## src/rtl/rf_wb_arbiter.sv

```systemverilog
// Write-back arbiter for the register file's single write port, with a
// pending-write scoreboard that issue logic uses to detect RAW hazards.
module rf_wb_arbiter #(
  parameter int NREQ   = 3,
  parameter int DATA_W = 32,
  parameter int ADDR_W = 5,
  localparam int ID_W  = $clog2(NREQ),
  localparam int NREG  = 1 << ADDR_W
) (
  input  logic                     clk,
  input  logic                     rst_n,
  input  logic [NREQ-1:0]          req_valid,
  output logic [NREQ-1:0]          req_ready,
  input  logic [NREQ*ADDR_W-1:0]   req_addr,
  input  logic [NREQ*DATA_W-1:0]   req_data,
  input  logic                     sb_set,
  input  logic [ADDR_W-1:0]        sb_set_addr,
  output logic                     rf_we,
  output logic [ADDR_W-1:0]        rf_waddr,
  output logic [DATA_W-1:0]        rf_wdata,
  output logic [NREG-1:0]          sb_pending,
  output logic [ID_W-1:0]          grant_id
);

  logic [ID_W-1:0]   ptr;
  logic [ID_W-1:0]   win_idx;
  logic [NREQ-1:0]   grant;
  logic              xfer;
  logic [ADDR_W-1:0] win_addr;
  logic [DATA_W-1:0] win_data;
  logic [NREG-1:0]   sb_next;

  // Round-robin scan starting at ptr; the index wraps at NREQ, not at 2**ID_W.
  always_comb begin : arb
    int idx;
    // NOTE: every variable gets a default before any conditional assignment,
    // otherwise synthesis infers a latch to hold the old value.
    idx     = 0;
    grant   = '0;
    win_idx = '0;
    xfer    = 1'b0;
    for (int k = 0; k < NREQ; k++) begin
      idx = int'(ptr) + k;
      if (idx >= NREQ) idx = idx - NREQ;
      if (!xfer && req_valid[idx]) begin
        xfer       = 1'b1;
        win_idx    = ID_W'(idx);
        grant[idx] = 1'b1;
      end
    end
  end

  assign req_ready = grant;
  assign win_addr  = req_addr[int'(win_idx)*ADDR_W +: ADDR_W];
  assign win_data  = req_data[int'(win_idx)*DATA_W +: DATA_W];

  // Clear is applied before set so a same-cycle reissue keeps the bit pending.
  always_comb begin
    sb_next = sb_pending;
    if (xfer) sb_next[win_addr] = 1'b0;
    if (sb_set && (sb_set_addr != '0)) sb_next[sb_set_addr] = 1'b1;
    sb_next[0] = 1'b0;
  end

  // NOTE: sequential state uses non-blocking assignments so every register
  // samples pre-edge values regardless of statement order.
  always_ff @(posedge clk or negedge rst_n) begin
    if (!rst_n) begin
      ptr        <= '0;
      rf_we      <= 1'b0;
      rf_waddr   <= '0;
      rf_wdata   <= '0;
      grant_id   <= '0;
      sb_pending <= '0;
    end else begin
      sb_pending <= sb_next;
      if (xfer) begin
        ptr      <= (win_idx == ID_W'(NREQ - 1)) ? '0 : win_idx + ID_W'(1);
        rf_we    <= (win_addr != '0);
        rf_waddr <= win_addr;
        rf_wdata <= win_data;
        grant_id <= win_idx;
      end else begin
        rf_we <= 1'b0;
      end
    end
  end

endmodule
```

## config.mk

```make
export PLATFORM = asap7
export DESIGN_NAME = rf_wb_arbiter
export DESIGN_NICKNAME = d
export VERILOG_FILES = /design/src/rtl/rf_wb_arbiter.sv
export SDC_FILE = /design/constraint.sdc
export NUM_CORES = 1
export LEC_CHECK = 0
export BUFFER_PORTS_ARGS = -buffer_cell BUFx2_ASAP7_75t_R
export CAP_MARGIN = 20
export CORE_ASPECT_RATIO = 2
export CORE_UTILIZATION = 45
export CORNER = BC
export DETAILED_ROUTE_END_ITERATION = 6
export PLACE_DENSITY = 0.74
export SYNTH_ARGS = -nofsm -noshare
export SYNTH_HDL_FRONTEND = slang
export SYNTH_SLANG_ARGS = --single-unit
```

## constraint.sdc

```tcl
# times in ps, capacitances in fF
create_clock -name clk -period 580 [get_ports clk]
set_input_delay 116 -clock clk [delete_from_list [all_inputs] [get_ports clk]]
set_output_delay 116 -clock clk [all_outputs]
set_load 10 [all_outputs]
```

* After elaboration in Yosys (flattened, before gate mapping)
Index checks and enable logic that the tools add are counted.
** Word-level totals
- Output and inout bits :: 75
- Input port bits :: 122
- Logic and storage cells :: 81
- Register bits :: 73
** Cells by class
- Multipliers :: 1
- Bitwise operators :: 5
- Order comparisons :: 13
- Reduce and logical (&&, ||, !) cells :: 12
- Eq/ne operators :: 1
- Shift operators :: 2
- Multiplexer cells :: 35
- $add $sub $neg :: 6
** Operators by type and width (number)
- $mux W32 :: 5
- $ge A32 B1 Y1 const B :: 3
- $lt A32 B4 Y1 const B :: 3
- $shiftx A96 B8 Y32 :: 1
- $and A32 B32 Y32 :: 1
- $not A32 Y32 :: 1
- $or A32 B32 Y32 :: 1
- $mux W1 :: 15
- $shiftx A15 B6 Y5 :: 1
- $lt A5 B6 Y1 const B :: 2
- $demux W1 S5 :: 2
- $ge A5 B1 Y1 const B :: 2
- $reduce_bool A5 Y1 :: 2
- $mux W3 :: 3
- $logic_and A1 B1 Y1 :: 8
- $mux W2 :: 4
- $sub A3 B2 Y4 const B :: 2
- $bmux W1 S2 :: 3
- $demux W1 S2 :: 3
- $ge A3 B2 Y1 const B :: 2
- $or A3 B3 Y3 :: 2
- $mul A2 B3 Y5 const B :: 1
- $add A2 B1 Y3 const B :: 1
- $add A2 B2 Y3 const B :: 1
- 5 further kinds :: 6

* Depth between registers and ports, before layout
- Depth in word-level cells :: 23
- Depth in mapped cells :: 10
- Mapped depth without buffers :: 8

* Worst setup path before layout
No wires, ideal clock.
- Kind :: input to output
- From :: input req_valid[1]
- To :: output req_ready[1]
- Stages on the path :: 6
- Data required time :: 464.0 ps
- Buffers on the path :: 2
- Slack :: 226.7 ps
- Arrival time :: 237.3 ps
- Path through :: INVx2 -> AO21x1 -> BUFx2 -> AO21x1 -> INVx2 -> BUFx2
** Between the ends
- Word-level cells in the longest chain between the ends :: 10
- Elaborated cells between the ends (all ways) :: 20
- Those cells by class :: mux (14); bitwise (2); reduce/logical (4)
** Ends and longest elaborated chain
- start, declared :: line 12 : input logic [NREQ-1:0] req_valid,
- $bmux W1 S2 :: line 45 : if (!xfer && req_valid[idx]) begin
- $mux W1 (implied by the code) (2 in a row) :: line 45
- $mux W1 :: line 45
- $logic_not A1 Y1 :: line 45
- $logic_and A1 B1 Y1 :: line 45
- $mux W1 :: line 45
- $logic_not A1 Y1 :: line 45
- $logic_and A1 B1 Y1 :: line 45
- $mux W3 * :: line 45
- end, declared :: line 13 : output logic [NREQ-1:0] req_ready,
Every way passes the cells marked *; elsewhere a longest branch is shown, timed or not. The select of a mux whose other input is x is not followed.

* Final worst setup path
Ends and elaborated chain as after synthesis.

==> impl.org <==
** Status
- Outcome :: complete, no violations

** Critical path
- Critical path start-end classification :: input pin to output port
- Source of the critical timing path :: req_valid[1]
- Type of origin of the critical path :: input pin
- Required time reported for the critical path endpoint :: 464 ps
- The worst setup path is captured at an output port.
- Capture point of the worst reg-to-reg path :: sb_pending[24]
- STA puts the critical path data arrival time at 288 ps.
- Max FO, Critical Path :: 34
- The number of cells on the worst reg-to-reg path is 7.
- The worst register-to-register path begins at ptr[0].
- The setup check on the worst reg-to-reg path leaves a slack of 264 ps.

** CTS
- CTS placed an instance of BUFx4 at the clock tree root.
- Post-CTS setup buffers :: 0
- Clock-pin slew was measured on the worst setup and hold paths at 19 ps.
- Clock Path Buffers :: 2
- TritonCTS clock tree :: built
- Hold repair after CTS inserted 0 buffers.
- Clock buffer count from CTS :: 9
- Once the clock tree was built, the resizer swapped 0 gates to a different size.
- H-tree depth :: 3
- The clock net in this run drives a total of 72 sinks.
- Clock latency on the worst-skew pair :: 47 ps

** Synth
- Yosys warning total :: 1
- Yosys cell types :: 36
- Ys flop type :: DFFASRHQNx1
- Synthesized instance count :: 474
- Summing the sequential cell areas from Yosys gives 42.9% of the chip area.
- In the synthesized netlist the async set-or-reset flop fraction comes to 100%.
- Summed instance area of the synthesized netlist :: 63.7 um^2
- Dividing the synthesized area by the synthesized cell count gives 0.134 um^2.
- After synthesis the netlist holds a flip-flop and latch count of 72.

** Finish
- Nets :: 847
- Once layout is done, the placed cells without fillers occupy 84.2 um^2.
- Area grow syn2layout :: 32.2%
- The repair_antennas step left the layout with diodes totalling 0.
- Fraction of layout instances using a drive strength above 1 :: 43.7%
- Fill cell total of the finished layout :: 826

** Place
- In this run the tool buffered the top-level ports with 195 buffer cells.
- Routability-driven placement finished with a final weighted congestion of 0.527.
- Placed instance area :: 82.4 um^2
- Detailed placer's ending HPWL :: 1220 um

** Routing
- For this run, design rule violations remaining after detail routing come to 0.
- Wirelength per Cell :: 1.85 um
- Routed via count :: 5387
- Summed over all layers, the routed wires come to 1580 um.
- Before antenna repair, the detailed router went through 4 iterations.
- The detailed router finished its first iteration with 144 violations.
- Via density per instance :: 6.31
- ANT nets after route :: 0

** STA
- Endpoints failing setup :: 0
- Setup repair after global routing left no endpoint under its margin.
- Summed over all failing endpoints, the final setup total negative slack is 0 ps.
- Final Hold Violating Endpoints :: 0
- Final critical-path required period :: 404 ps
- Number of pins exceeding their max-slew limit in the final report :: 0
- Hold timing on the final database bottoms out at a slack of 40.1 ps.
- Worst clock skew on the final layout :: 2.70 ps
- Transition time of the tightest slew-check pin :: 182 ps
- Dividing the final minimum period by the clock period gives 69.7%.
- Relative max-transition margin :: 43.1%
- Achievable Freq :: 2.47 GHz

** Floorplan
- In this run the vertical extent of the chip is 18.8 um.
- Overall die width :: 10.4 um
- The die covers 196 um^2.
- Core area :: 140 um^2
- Initial cell density of the core :: 45.4%
- FP Rows :: 62
- During I/O placement, the number of pins put on the boundary was 197.

** Power
- Largest voltage drop on the vdd net :: 2910 uV
- Static leakage :: 37.9 nW
- In this run the power density over the cells is 10800 nW/um^2.
- Final total power :: 0.909 mW

** Worst hold path
- The path with the worst hold slack has its endpoint at sb_pending[5].
- The path class of the tightest hold or removal check is flop to flop.
- The startpoint identified for the worst hold timing path is sb_pending[5].
- Along the worst hold path, the cell count comes to 1.

** GRT
- GRT Overall Usage :: 9.81%
- After global routing the overflow that remains totals 0.
- Entering global routing, the biggest net connects 53 pins.
- Wire length of the first global-routing pass :: 2470 um
- The number of global-route vias before repair is 5055.

** Run
- Maximum capacitance violations :: 0
-- cells in the final DEF, fill, tap and decap left out, types with 3 or more instances in the layout --
cell type / netlist / routed
OR2x2: 6 / 6
AND3x1: 4 / 4
AO211x2: 3 / 3
AO32x1: 8 / 8
BUFx2: 24 / 195
NAND2x1: 9 / 9
OAI22x1: 5 / 5
AO22x1: 6 / 6
TIEHIx1: 1 / 72
OAI21x1: 10 / 10
OR3x1: 6 / 6
AO221x1: 32 / 32
AO21x1: 70 / 70
OA31x2: 3 / 3
OA21x2: 6 / 6
DFFASRHQNx1: 72 / 72
INVx1: 81 / 81
AOI21x1: 9 / 9
AND2x2: 77 / 77
BUFx4: 0 / 9
AND4x1: 8 / 8
OR4x1: 4 / 4
NOR2x1: 10 / 10
-- Yosys cell counts, types with 2 or more instances --
master	instances	area share (%)
AND2x2	77	11
AND3x1	4	0.55
AND4x1	8	1.3
AND4x2	2	0.37
AO211x2	3	1.1
AO21x1	70	9.6
AO221x1	32	7.3
AO22x1	6	1.2
AO32x1	8	1.5
AOI211x1	2	0.55
AOI21x1	9	1.6
AOI22x1	2	0.46
BUFx2	24	2.7
DFFASRHQNx1	72	43
INVx1	81	5.6
INVx2	2	0.18
NAND2x1	9	1.2
NOR2x1	10	1.4
OA211x2	2	0.37
OA21x2	6	0.96
OA22x2	2	0.46
OA31x2	3	1.0
OAI21x1	10	1.8
OAI22x1	5	1.1
OR2x2	6	0.82
OR3x1	6	0.82
OR4x1	4	0.64
-- metal layers --
layer / share of wire [%] / global-route usage (%) / routed length, um / vias up
M1: - / - / - / 2044
M2: 36 / 22.3 / 575 / 2836
M3: 44 / 17.9 / 701 / 402
M4: 12 / 3.38 / 192 / 105
M5: 7.1 / 5.04 / 113 / 0
M6: 0 / 0 / 0 / 0
M7: 0 / 0 / 0 / -
-- worst max-delay path, cell delays in order --
cell,delay [ps]
BUFx2,17
INVx2,14
AO21x1,34
AO21x1,25
INVx2,37
BUFx2,38
-- kinds of logic (layout without fill, tap and decap cells) --
group | after synthesis | in the layout | synth area share (%)
flip-flops | 72 | 72 | 42.9
AND/OR/NAND/NOR | 126 | 126 | 17.7
buffers and inverters | 113 | 298 | 9.75
other | 2 | 73 | 0.137
AO/OA/AOI/OAI | 161 | 161 | 29.6
-- worst max-delay path by stage --
| stage | endpoint | slack, ps | cells past startpoint |
|---|---|---|---|
| 2_1_floorplan | req_ready[1] | 227 | 6 |
| 3_3_place_gp | req_ready[1] | 179 | 6 |
| 3_5_place_dp | req_ready[1] | 177 | 6 |
| 4_1_cts | req_ready[1] | 177 | 6 |
| 5_1_grt | req_ready[1] | 170 | 6 |
| 6_report | req_ready[1] | 176 | 6 |
-- registers in the layout, indices dropped and copies added (netlist names) --
register / count
grant_id: 1
ptr: 2
rf_wdata: 32
rf_waddr: 5
rf_we: 1
sb_pending: 31
-- per-stage QoR --
stage,std cells,utilization [%],worst slack [ps]
after global placement,838,58.8,179
after detailed placement,838,58.8,177
after CTS,854,60.1,177
after floorplan,545,-,227
after global routing,854,60.1,170
final,854,60.1,176
-- where the power goes --
group | internal [mW] | switching [mW] | total, mW
Sequential | 0.248 | 0.0317 | 0.280
Clock | 0.0621 | 0.0721 | 0.134
Combinational | 0.159 | 0.336 | 0.495
Total | 0.469 | 0.440 | 0.909
-- cell type report --
type	count	area (um^2)	area share [%]
Multi-Input combinational cell	287	30.1	35.7
Sequential cell	72	27.3	32.4
Timing Repair Buffer	197	14.4	17.1
Inverter	85	3.85	4.57
Tap cell	124	3.62	4.29
Tie cell	73	3.19	3.79
Clock buffer	11	1.33	1.58
Clock inverter	5	0.452	0.537
No activity file was read; power rests on OpenSTA's default activity.
